<file path="config.mk">
export PLATFORM = asap7
export DESIGN_NAME = coolgirl_bank_unit
export DESIGN_NICKNAME = d
export VERILOG_FILES = /design/src/rtl/coolgirl_bank_unit.sv
export SDC_FILE = /design/constraint.sdc
export NUM_CORES = 1
export LEC_CHECK = 0
export BUFFER_PORTS_ARGS = -buffer_cell BUFx2_ASAP7_75t_R
export CAP_MARGIN = 10
export CORE_MARGIN = 1.2
export CORE_UTILIZATION = 60
export CORNER = WC
export CTS_CLUSTER_SIZE = 12
export DETAILED_ROUTE_END_ITERATION = 6
export PLACE_DENSITY = 0.81
export SLEW_MARGIN = 20
export SYNTH_ARGS = -nofsm -noshare
export SYNTH_HDL_FRONTEND = slang
export SYNTH_SLANG_ARGS = --single-unit
</file>
<file path="constraint.sdc">
# times in ps, capacitances in fF
create_clock -name m2 -period 500 [get_ports m2]
set_clock_uncertainty 20 [all_clocks]
set_input_delay 75 -clock m2 [delete_from_list [all_inputs] [get_ports m2]]
set_output_delay 75 -clock m2 [all_outputs]
set_load 1 [all_outputs]
</file>
<file path="src/rtl/coolgirl_bank_unit.sv">
// rtl/coolgirl_bank_unit.sv - CoolGirl-style PRG/CHR bank mapper with optional CPU-cycle IRQ counter
//
// Purpose: decodes CPU writes into bank, base/mask and lock registers. It drives the
// flash PRG bank bits and the CHR bank bits for the current CPU and PPU addresses.
// An optional m2-cycle IRQ counter is compiled in when COOLGIRL_BANK_IRQ_EN is defined.
//
// Ports:
//   m2            clock; all state updates on the rising edge
//   reset         synchronous active-high reset
//   romsel        low = CPU $8000-$FFFF access
//   cpu_rw_in     high = read, low = write
//   cpu_addr_in   CPU A14..A0
//   cpu_data_in   CPU write data
//   ppu_addr_in   PPU A12..A0
//   cpu_bank_out  flash address bits above the PRG window offset
//   ppu_bank_out  CHR address bits above the CHR window offset
//   irq           active-high interrupt request (constant 0 without COOLGIRL_BANK_IRQ_EN)
module coolgirl_bank_unit #(
  parameter int PRG_SLOTS      = 4,
  parameter int CHR_SLOTS      = 8,
  parameter int BANK_W         = 8,
  parameter int IRQ_W          = 16,
  parameter int STARTUP_CYCLES = 255
) (
  input  logic              m2,
  input  logic              reset,
  input  logic              romsel,
  input  logic              cpu_rw_in,
  input  logic [14:0]       cpu_addr_in,
  input  logic [7:0]        cpu_data_in,
  input  logic [12:0]       ppu_addr_in,
  output logic [BANK_W-1:0] cpu_bank_out,
  output logic [BANK_W-1:0] ppu_bank_out,
  output logic              irq
);

  localparam int PRG_SEL_W = (PRG_SLOTS > 1) ? $clog2(PRG_SLOTS) : 1;
  localparam int CHR_SEL_W = (CHR_SLOTS > 1) ? $clog2(CHR_SLOTS) : 1;
  localparam int START_W   = (STARTUP_CYCLES > 0) ? $clog2(STARTUP_CYCLES + 1) : 1;
  localparam logic [START_W-1:0] START_INIT = START_W'(STARTUP_CYCLES);

  logic [BANK_W-1:0]  prg_bank_q [PRG_SLOTS];
  logic [BANK_W-1:0]  prg_bank_d [PRG_SLOTS];
  logic [BANK_W-1:0]  chr_bank_q [CHR_SLOTS];
  logic [BANK_W-1:0]  chr_bank_d [CHR_SLOTS];
  logic [BANK_W-1:0]  prg_base_q, prg_base_d;
  logic [BANK_W-1:0]  prg_mask_q, prg_mask_d;
  logic [BANK_W-1:0]  chr_mask_q, chr_mask_d;
  logic               lock_q, lock_d;
  logic [START_W-1:0] startup_q, startup_d;

  logic [BANK_W-1:0]  data_bank;
  logic               wr_en;
  logic               cfg_sel;
  logic               bank_sel;
  logic [4:0]         bank_idx;
  logic [BANK_W-1:0]  prg_sel_bank;
  logic [BANK_W-1:0]  chr_sel_bank;
  logic               unused_inputs;

  // Size cast keeps the low BANK_W bits and zero-fills anything above bit 7.
  assign data_bank = BANK_W'(cpu_data_in);

  // Writes stay blind until the power-up settling counter has run out.
  assign wr_en    = ~cpu_rw_in & (startup_q == '0);
  assign cfg_sel  = romsel & (cpu_addr_in[14:12] == 3'b101);
  assign bank_sel = ~romsel & ~cpu_addr_in[14];
  assign bank_idx = {1'b0, cpu_addr_in[3:0]};

  // Only a handful of address bits are decoded; the rest are don't-care.
  assign unused_inputs = ^{cpu_addr_in, ppu_addr_in, cpu_data_in};

  generate
    if (PRG_SLOTS > 1) begin : g_prg_sel
      assign prg_sel_bank = prg_bank_q[cpu_addr_in[14 -: PRG_SEL_W]];
    end else begin : g_prg_one
      assign prg_sel_bank = prg_bank_q[0];
    end
    if (CHR_SLOTS > 1) begin : g_chr_sel
      assign chr_sel_bank = chr_bank_q[ppu_addr_in[12 -: CHR_SEL_W]];
    end else begin : g_chr_one
      assign chr_sel_bank = chr_bank_q[0];
    end
  endgenerate

  // Masked bank bits are replaced by the outer base so a game sees a smaller ROM.
  assign cpu_bank_out = prg_base_q | (prg_sel_bank & ~prg_mask_q);
  assign ppu_bank_out = chr_sel_bank & ~chr_mask_q;

  always_comb begin
    for (int i = 0; i < PRG_SLOTS; i++) prg_bank_d[i] = prg_bank_q[i];
    for (int i = 0; i < CHR_SLOTS; i++) chr_bank_d[i] = chr_bank_q[i];
    prg_base_d = prg_base_q;
    prg_mask_d = prg_mask_q;
    chr_mask_d = chr_mask_q;
    lock_d     = lock_q;
    startup_d  = (startup_q != '0) ? startup_q - START_W'(1) : startup_q;

    // Once locked, the outer configuration is frozen until the next reset.
    if (wr_en && cfg_sel && !lock_q) begin
      case (cpu_addr_in[1:0])
        2'd0:    prg_base_d = data_bank;
        2'd1:    prg_mask_d = data_bank;
        2'd2:    chr_mask_d = data_bank;
        default: lock_d     = cpu_data_in[7];
      endcase
    end

    // Register index A3..A0: PRG slots first, then CHR slots, rest ignored.
    if (wr_en && bank_sel) begin
      for (int i = 0; i < PRG_SLOTS; i++) begin
        if (bank_idx == 5'(i)) prg_bank_d[i] = data_bank;
      end
      for (int i = 0; i < CHR_SLOTS; i++) begin
        if (bank_idx == 5'(i + PRG_SLOTS)) chr_bank_d[i] = data_bank;
      end
    end
  end

  always_ff @(posedge m2) begin
    if (reset) begin
      for (int i = 0; i < PRG_SLOTS; i++) prg_bank_q[i] <= BANK_W'(i);
      for (int i = 0; i < CHR_SLOTS; i++) chr_bank_q[i] <= BANK_W'(i);
      prg_base_q <= '0;
      prg_mask_q <= '0;
      chr_mask_q <= '0;
      lock_q     <= 1'b0;
      startup_q  <= START_INIT;
    end else begin
      prg_bank_q <= prg_bank_d;
      chr_bank_q <= chr_bank_d;
      prg_base_q <= prg_base_d;
      prg_mask_q <= prg_mask_d;
      chr_mask_q <= chr_mask_d;
      lock_q     <= lock_d;
      startup_q  <= startup_d;
    end
  end

`ifdef COOLGIRL_BANK_IRQ_EN
  logic [IRQ_W-1:0] irq_cnt_q, irq_cnt_d;
  logic [IRQ_W-1:0] irq_latch_q, irq_latch_d;
  logic             irq_en_q, irq_en_d;
  logic             irq_q, irq_d;
  logic             irq_latch_wr;
  logic             irq_reload;
  logic             irq_ack;
  logic             irq_expire;

  assign irq_latch_wr = wr_en & ~romsel & (cpu_addr_in[14:13] == 2'b10) & ~cpu_addr_in[0];
  assign irq_reload   = wr_en & ~romsel & (cpu_addr_in[14:13] == 2'b10) &  cpu_addr_in[0];
  assign irq_ack      = wr_en & ~romsel & (cpu_addr_in[14:13] == 2'b11);

  always_comb begin
    irq_cnt_d   = irq_cnt_q;
    irq_latch_d = irq_latch_q;
    irq_en_d    = irq_en_q;
    irq_d       = irq_q;
    irq_expire  = 1'b0;

    // A reload write takes the counter for this edge; otherwise count while enabled.
    // Counter at 0 or 1 means this edge is the 1->0 step (or a zero latch), so fire and reload.
    if (irq_reload) begin
      irq_en_d  = cpu_data_in[0];
      irq_cnt_d = irq_latch_q;
    end else if (irq_en_q) begin
      if (irq_cnt_q <= IRQ_W'(1)) begin
        irq_expire = 1'b1;
        irq_cnt_d  = irq_latch_q;
      end else begin
        irq_cnt_d = irq_cnt_q - IRQ_W'(1);
      end
    end

    if (irq_latch_wr) irq_latch_d = IRQ_W'(cpu_data_in);

    // Expiry is applied after acknowledge so a coincident expiry is never lost.
    if (irq_ack)    irq_d = 1'b0;
    if (irq_expire) irq_d = 1'b1;
  end

  always_ff @(posedge m2) begin
    if (reset) begin
      irq_cnt_q   <= '0;
      irq_latch_q <= '0;
      irq_en_q    <= 1'b0;
      irq_q       <= 1'b0;
    end else begin
      irq_cnt_q   <= irq_cnt_d;
      irq_latch_q <= irq_latch_d;
      irq_en_q    <= irq_en_d;
      irq_q       <= irq_d;
    end
  end

  assign irq = irq_q;
`else
  assign irq = 1'b0;
`endif

endmodule
</file>
==> impl_metrics.tcl, run 1 <==
set metrics [dict create \
    outcome "finished, final reports clean" \
    path_cells "AND2x2 -> AO21x1 -> AOI22x1 -> OA211x2 -> BUFx2" \
    dr.pass1.iters 4 \
    cts_max_level 4 \
    synth-seq-cells 129 \
    io_buffers 37 \
    antennaDiodeCount 0 \
    initial_core_util_pct 61.30 \
    critPathCaptureType "output port" \
    core_area_um2 169.4 \
    vias_per_cell 7.887 \
    track_usage_pct 11.02 \
    fp.dieW_um 15.55 \
    cts_buffers 17 \
    hp-class "input port to flop" \
    reg2reg_from "startup_q[1]" \
    r2r_slack_ps 22 \
    p_per_area_nw_per_um2 5244 \
    hpwl_mm 1.519 \
    rows 48 \
    rr_worst_depth 5 \
    netlist_top_cells_count "140 x AO21x1, 129 x DFFHQNx1, 86 x INVx1" \
    place_ws_ps 33.82 \
    synth_flop_cell "DFFHQNx1" \
    die-area_um2 241.9 \
    ioPinCount 57 \
    gp_congestion 0.5707 \
    finalCriticalPeriod_ps 488.4 \
    critPathLaunch "chr_bank_q[53]" \
    crit_type "flop to output port" \
    ant_nets 0 \
    crit_end "ppu_bank_out[5]" \
    ys_types 30 \
    grt_start_max_net_pins 72 \
    grt_setup_unrepaired "no" \
    cp_slowest_cell "DFFHQNx1" \
    worst_pin_slew_ps 227.3 \
    syn_inst 851 \
    wl_mm 2.184 \
    crit_fanout 2 \
    finalHoldViolCount 0 \
    async_reset_ff_share_pct 0 \
    ys.warnings.count 1 \
    area_growth_pct 3.426 \
    yosysSeqAreaShare_pct 36.24 \
    setup_viol 0 \
    r2r-end "chr_bank_q[50]" \
    post_cts_resized 0 \
    drv_slew 0 \
    die_h_um 15.55 \
    synth_top_area_share_pct 36.24 \
    wl_per_cell_um 2.356 \
    drt_iter0_drc 284 \
    syn_nets 891 \
    fmax_mhz 2048 \
    route.vias.total 7311 \
    clkTransAtPathRegs_ps 22 \
    drc_errors 0 \
    fin_setup_tns_ps 0 \
    syn_area_per_cell_um2 0.1220 \
    root_buffer "BUFx4" \
    nets 858 \
    post-synth-top-area-cell "DFFHQNx1" \
    nFillCells 856 \
    crit_arrival_ps 393 \
    crit_required_ps 405 \
    grt_pass1_vias 6818 \
    vdd_ir_drop_max_mv 2.530 \
    cts_max_path_buffers 2 \
    clk_latency_ps 127 \
    power.leakage_nw 1368 \
    synth.most_common_cell "AO21x1" \
    max_slew_margin_pct 28.97 \
    critPathLaunchType "flop" \
    synth_area_um2 103.8 \
    grt_pass1_wl_mm 3.432 \
    cts.sinks 129 \
    maxCapViolCount 0 \
    layout-drive-gt1-share_pct 29.24 \
    fin_crit_sh_pct 97.68 \
    grt_overflow 0 \
    synth_area_leaders "DFFHQNx1 36%, AO21x1 12%, OA211x2 7.9%" \
    slowest_delay_ps 84 \
    worst_slack_ps 11.62 \
    cts_tree "done" \
]
-- final cells by class --
| cell class | count | area, um^2 | area share (%) |
|---|---|---|---|
| Clock buffer | 28 | 5.424 | 5.052 |
| Clock inverter | 4 | 0.3208 | 0.2988 |
| Inverter | 86 | 3.791 | 3.531 |
| Multi-Input combinational cell | 515 | 51.93 | 48.37 |
| Sequential cell | 129 | 37.62 | 35.04 |
| Tap cell | 96 | 2.799 | 2.607 |
| Tie cell | 1 | 0.04374 | 0.04074 |
| Timing Repair Buffer | 68 | 5.438 | 5.065 |
-- sequential cells by signal (all words and copies together), names as in the netlist --
signal,flops
prg_base_q,8
lock_q,1
chr_bank_q,64
startup_q,8
prg_mask_q,8
prg_bank_q,32
chr_mask_q,8
-- worst max-delay path: cells and delay by family (launching register included) --
family                 cells  cell delay (ps)
AOI/OAI and AO/OA          3              119
DFF                        1               84
and+or+nand+nor            1               34
buffers and inverters      1               33
-- how the worst min path moves through the flow --
stage,start,end,slack (ps),depth (start not counted)
CTS,cpu_data_in[2],prg_bank_q[26],2,3
global route,cpu_data_in[2],chr_bank_q[42],2,2
global placement,startup_q[7],startup_q[6],61,1
finish,cpu_data_in[2],prg_bank_q[26],4,3
floorplan,startup_q[7],startup_q[6],58,1
detailed placement,startup_q[7],startup_q[6],62,1
-- cells by family after synthesis --
family                    count (synthesis)  share of synthesized area (%)
AOI/OAI and AO/OA                       277                          27.79
xor gates and xnor gates                  1                         0.1545
buffers and inverters                   206                          13.69
DFF                                     129                          36.24
other                                     1                        0.04213
and+or+nand+nor                         237                          22.08
-- through the flow --
step           util, %  hold slack [ps]  cells  power [mW]  instance area [um^2]
6_report         63.40            4.118    927      0.5630                 107.4
5_1_grt          63.40            1.562    927      0.5719                 107.4
4_1_cts          63.22            2.493    923      0.5625                 107.1
3_5_place_dp     59.79            61.73    890      0.2954                 101.3
3_3_place_gp     59.79            60.75    890      0.2948                 101.3
2_1_floorplan        -            57.95    851      0.2863                 103.8
-- timing repair --
| item | 4_1_cts | 5_1_grt |
|---|---|---|
| setup buffers | 0 | 4 |
| hold buffers | 1 | 0 |
| hold endpoints to repair | 2 | 0 |
| endpoints found under the setup margin | 0 | 4 |
-- cells in the final DEF, fill, tap and decap left out, drive strengths merged, types with 10 or more instances in the layout --
cell type / n
BUF: 96
AND2: 47
OAI21: 36
AND3: 27
AO21: 140
NAND2: 27
NOR2: 42
OA211: 70
AND4: 42
INV: 90
OR2: 12
AOI21: 10
OR3: 18
DFFHQN: 129
-- metal layers --
layer / share of wire (%) / wire length [um] / track usage [%] / up-vias
M2: 35 / 774 / 24.93 / 3963
M3: 51 / 1119 / 23.14 / 479
M1: - / - / - / 2829
M4: 12 / 255 / 3.028 / 40
M7: 0 / 0 / 0 / -
M6: 0 / 0 / 0 / 0
M5: 1.6 / 35 / 2.130 / 0
-- power by group --
| part | internal [mW] | switching [mW] |
|---|---|---|
| Clock | 0.176 | 0.0990 |
| Combinational | 0.0175 | 0.0271 |
| Sequential | 0.241 | 0.000499 |
| Total | 0.435 | 0.127 |
Power figures use the tool's default switching activity.
==> run 2, diff against run 1 <==
--- a/config.mk
+++ b/config.mk
@@ -12,6 +12,7 @@
 export CORNER = WC
 export CTS_CLUSTER_SIZE = 12
 export DETAILED_ROUTE_END_ITERATION = 6
+export MAX_ROUTING_LAYER = M5
 export PLACE_DENSITY = 0.81
 export SLEW_MARGIN = 20
 export SYNTH_ARGS = -nofsm -noshare
==> impl_metrics.tcl, run 2 (synthesis gave the netlist of run 1 again) <==
set metrics [dict create \
    outcome "finished, final reports clean" \
    largest_register_ffs 64 \
    place_area_um2 101.3 \
    ioPinCount 57 \
    wl_mm 2.162 \
    layout_commonest_cell "AO21x1" \
    fmax_mhz 2069 \
    ant_nets 0 \
    cts_tree "done" \
    finalCriticalPeriod_ps 483.4 \
    antennaDiodeCount 0 \
    crit_fanout 2 \
    hp-class "input port to flop" \
    area_growth_pct 2.668 \
    io_buffers 37 \
    maxCapViolCount 0 \
    cts_buffers 17 \
    crit_type "flop to output port" \
    clkTransAtPathRegs_ps 22 \
    wl_per_cell_um 2.340 \
    finalHoldViolCount 0 \
    track_usage_pct 14.01 \
    drv_slew 0 \
    critPathCaptureType "output port" \
    fp.dieW_um 15.55 \
    max_slew_margin_pct 31.02 \
    route.vias.total 7387 \
    gp_congestion 0.6356 \
    grt_pass1_vias 6722 \
    reg2reg_from "startup_q[1]" \
    rows 48 \
    dr.pass1.iters 4 \
    final_area_um2 106.6 \
    r2r_slack_ps 23 \
    fin_setup_tns_ps 0 \
    worst_slack_ps 16.64 \
    grt_overflow 0 \
    crit_end "ppu_bank_out[7]" \
    power.leakage_nw 1351 \
    top_register "chr_bank_q" \
    clk_latency_ps 122 \
    hpwl_mm 1.521 \
    post_cts_resized 0 \
    cts.sinks 129 \
    cts_max_level 4 \
    die_h_um 15.55 \
    initial_core_util_pct 61.30 \
    nFillCells 844 \
    rr_worst_depth 4 \
    root_buffer "BUFx4" \
    core_area_um2 169.4 \
    grt_start_max_net_pins 72 \
    worst_pin_slew_ps 220.7 \
    critPathLaunch "chr_bank_q[55]" \
    grt_pass1_wl_mm 3.370 \
    vias_per_cell 7.995 \
    nets 857 \
    fin_crit_sh_pct 96.67 \
    grt_setup_unrepaired "no" \
    place_ws_ps 34.99 \
    critPathLaunchType "flop" \
    p_per_area_nw_per_um2 5000 \
    setup_viol 0 \
    layout-drive-gt1-share_pct 28.99 \
    cts_max_path_buffers 2 \
    r2r-end "chr_bank_q[37]" \
    vdd_ir_drop_max_mv 2.372 \
    crit_arrival_ps 388 \
    final_cell_mix "140 x AO21x1, 129 x DFFHQNx1, 85 x INVx1" \
    drc_errors 0 \
    largestRegisters "chr_bank_q: 64 flops, prg_bank_q: 32 flops" \
    drt_iter0_drc 219 \
    crit_required_ps 405 \
    die-area_um2 241.9 \
]
==> run 2: cell count changes in the layout (fill, tap and decap cells not counted) <==
cell / before / now
BUFx10: 18 / 20
BUFx24: 2 / 0
BUFx3: 5 / 6
BUFx4f: 6 / 4
INVx3: 4 / 3
INVx5: 1 / 0
==> run 2: worst min-delay path by stage <==
stage                    from        endpoint  slack, ps  depth (start not counted)
6_report       cpu_data_in[2]  chr_bank_q[34]          7                          2
5_1_grt        cpu_data_in[2]  chr_bank_q[34]          2                          2
4_1_cts        cpu_data_in[2]  chr_bank_q[42]          6                          2
3_5_place_dp     startup_q[7]    startup_q[6]         62                          1
3_3_place_gp     startup_q[7]    startup_q[6]         61                          1
2_1_floorplan    startup_q[7]    startup_q[6]         58                          1
==> run 2: cell type report <==
cell class	instances	area, um^2	area share, %
flip-flops and latches	129	37.62	35.29
well taps	96	2.799	2.627
multi-input cells	515	51.93	48.73
tie cells	1	0.04374	0.04104
clock buffers	28	4.870	4.569
repair buffers	67	5.380	5.048
clock inverters	2	0.1458	0.1368
inverters	86	3.791	3.557
==> run 2: metrics by stage <==
step                utilization (%)  hold slack (ps)  power [mW]  std cells
floorplan                         -            57.95      0.2863        851
global placement              59.84            60.63      0.2950        891
detailed placement            59.84            61.81      0.2954        891
CTS                           62.84            5.823      0.5329        922
global route                  62.93            1.708      0.5423        924
finish                        62.93            7.258      0.5329        924
==> run 2: metal layers <==
metal / wire (um) / track usage [%] / up-vias
M1: - / - / 2825
M2: 789 / 25.19 / 4009
M3: 1075 / 21.71 / 511
M4: 240 / 2.481 / 42
M5: 56 / 2.885 / 0
M6: 0 / - / 0
M7: 0 / - / -
==> run 2: worst max-delay path: stages (launching register included) <==
cell      delay [ps]
DFFHQNx1          85
AND2x2            34
AO21x1            29
AOI22x1           21
OA211x2           65
BUFx2             32
==> run 2: power by group <==
part	internal [mW]	switching (mW)	leakage, nW
registers	0.242	0.000480	343
logic	0.0176	0.0271	909
clock network	0.153	0.0915	99.0
==> run 2: what timing repair did <==
action | in CTS | in global routing
setup endpoints to repair | 0 | 2
hold endpoints to repair | 2 | 0
setup buffers | 0 | 2
hold buffers | 1 | 0
==> run 3, diff against run 2 <==
--- a/config.mk
+++ b/config.mk
@@ -7,13 +7,13 @@
 export LEC_CHECK = 0
 export BUFFER_PORTS_ARGS = -buffer_cell BUFx2_ASAP7_75t_R
 export CAP_MARGIN = 10
-export CORE_MARGIN = 1.2
 export CORE_UTILIZATION = 60
 export CORNER = WC
 export CTS_CLUSTER_SIZE = 12
 export DETAILED_ROUTE_END_ITERATION = 6
 export MAX_ROUTING_LAYER = M5
 export PLACE_DENSITY = 0.81
+export SETUP_SLACK_MARGIN = 20.0
 export SLEW_MARGIN = 20
 export SYNTH_ARGS = -nofsm -noshare
 export SYNTH_HDL_FRONTEND = slang
==> impl_metrics.tcl, run 3 (synthesis gave the netlist of run 1 again) <==
set metrics [dict create \
    outcome "finished, final reports clean" \
    vdd_ir_drop_max_mv 1.908 \
    grt_pass1_wl_mm 3.380 \
    p_sw_share_pct 22.77 \
    maxCapViolCount 0 \
    route.vias.total 7279 \
    grt_start_max_net_pins 72 \
    p_per_area_nw_per_um2 5080 \
    clk_latency_ps 124 \
    rr_worst_depth 5 \
    cts_buffers 17 \
    r2r_slack_ps 36 \
    min_path_cells 2 \
    grt_setup_unrepaired "yes" \
    fin_crit_sh_pct 95.88 \
    clkTransAtPathRegs_ps 22 \
    io_buffers 37 \
    final_cell_mix "140 x AO21x1, 129 x DFFHQNx1, 85 x INVx1" \
    drt_iter0_drc 264 \
    gp_congestion 0.6243 \
    core_area_um2 170.1 \
    hp-class "input port to flop" \
    fp.dieW_um 15.15 \
    cts_tree "done" \
    cts.sinks 129 \
    finalCoreUtilization_pct 63.35 \
    antennaDiodeCount 0 \
    layout-drive-gt1-share_pct 30.24 \
    rows 48 \
    grt_overflow 0 \
    pwr-share-comb_pct 8.3 \
    largestRegisters "chr_bank_q: 64 flops, prg_bank_q: 32 flops" \
    cts_max_level 4 \
    wl_per_cell_um 2.275 \
    largest_register_ffs 64 \
    total_power_uw 547.3 \
    p_int_uw 421.3 \
    dp.cells 887 \
    crit_fanout 2 \
    drv_slew 0 \
    setup_viol 0 \
    hpwl_mm 1.478 \
    root_buffer "BUFx4" \
    crit_type "flop to output port" \
    finalHoldViolCount 0 \
    grt_pass1_vias 6748 \
    wl_mm 2.129 \
    power_switching_uw 124.6 \
    hold_ws_ps 8.442 \
    top_register "chr_bank_q" \
    ioPinCount 57 \
    worst_pin_slew_ps 222.6 \
    die_h_um 15.15 \
    clockPowerShare_pct 47.4 \
    crit_arrival_ps 384 \
    nets 868 \
    critPathCaptureType "output port" \
    critPathLaunchType "flop" \
    drc_errors 0 \
    finalCriticalPeriod_ps 479.4 \
    area_growth_pct 3.778 \
    die-area_um2 229.6 \
    cts_max_path_buffers 2 \
    max_slew_margin_pct 30.44 \
    initial_core_util_pct 61.04 \
    seqPwrFrac_pct 44.3 \
    crit_required_ps 405 \
    fin_cells 936 \
    fmax_mhz 2086 \
    power.leakage_nw 1378 \
    track_usage_pct 15.01 \
    fin_setup_tns_ps 0 \
    vias_per_cell 7.777 \
    ant_nets 0 \
    dr.pass1.iters 4 \
    layout_commonest_cell "AO21x1" \
]
run 3: cell types whose count changed in the layout (fill, tap and decap cells not counted), moves of 2 or more:
| cell | before | now |
|---|---|---|
| BUFx3 | 6 | 13 |
| INVx5 | 0 | 2 |
| BUFx6f | 5 | 3 |
| BUFx2 | 58 | 62 |
run 3: area by class of cell:
class / instances / area [um^2]
Fill cell: 822 / 62.33
Multi-Input combinational cell: 515 / 51.96
Sequential cell: 129 / 37.62
Timing Repair Buffer: 78 / 6.138
Clock buffer: 26 / 4.957
Inverter: 86 / 3.791
Tap cell: 96 / 2.799
Clock inverter: 5 / 0.4228
Tie cell: 1 / 0.04374
run 3: path summary, 6_finish.rpt:
| path | start | to |
|---|---|---|
| setup reg to reg | startup_q[1] | prg_bank_q[12] |
| hold reg to reg | startup_q[7] | startup_q[6] |
| hold / removal | cpu_data_in[2] | prg_bank_q[10] |
| setup / recovery | chr_bank_q[37] | ppu_bank_out[5] |
run 3: per-stage QoR:
| stage | instance area (um^2) | setup slack, ps |
|---|---|---|
| 2_1_floorplan | 103.8 | 62.37 |
| 3_3_place_gp | 100.9 | 34.32 |
| 3_5_place_dp | 100.9 | 29.06 |
| 4_1_cts | 107.0 | 17.20 |
| 5_1_grt | 107.7 | 7.276 |
| 6_report | 107.7 | 20.59 |
run 3: power groups by stage:
stage	Sequential [mW]	Clock, mW	Combinational, mW
after floorplan	0.250	0	0.0360
after global placement	0.250	0	0.0443
after detailed placement	0.250	0	0.0448
after CTS	0.242	0.259	0.0451
after global routing	0.242	0.269	0.0476
final	0.242	0.259	0.0456
run 3: worst max-delay path, cell delays in order (launching register included):
cell	delay (ps)
DFFHQNx1	82
AND2x2	33
AO21x1	30
AOI22x1	19
OA211x2	68
BUFx3	29
run 3: timing repair:
item / 4_1_cts / 5_1_grt
endpoints found under the hold margin: 5 / 0
hold buffers: 2 / 0
setup buffers: 7 / 9
pin swaps: 2 / 8
resized for setup: 0 / 7
endpoints found under the setup margin: 7 / 32
run 3: layer usage:
metal / wire length (um) / part of all wire (%) / up-vias / global-route usage, %
M4: 220 / 10 / 35 / 3.002
M1: - / - / 2848 / -
M6: 0 / 0 / 0 / -
M5: 25 / 1.2 / 0 / 2.029
M3: 1098 / 52 / 511 / 24.29
M7: 0 / 0 / - / -
M2: 784 / 37 / 3885 / 26.45
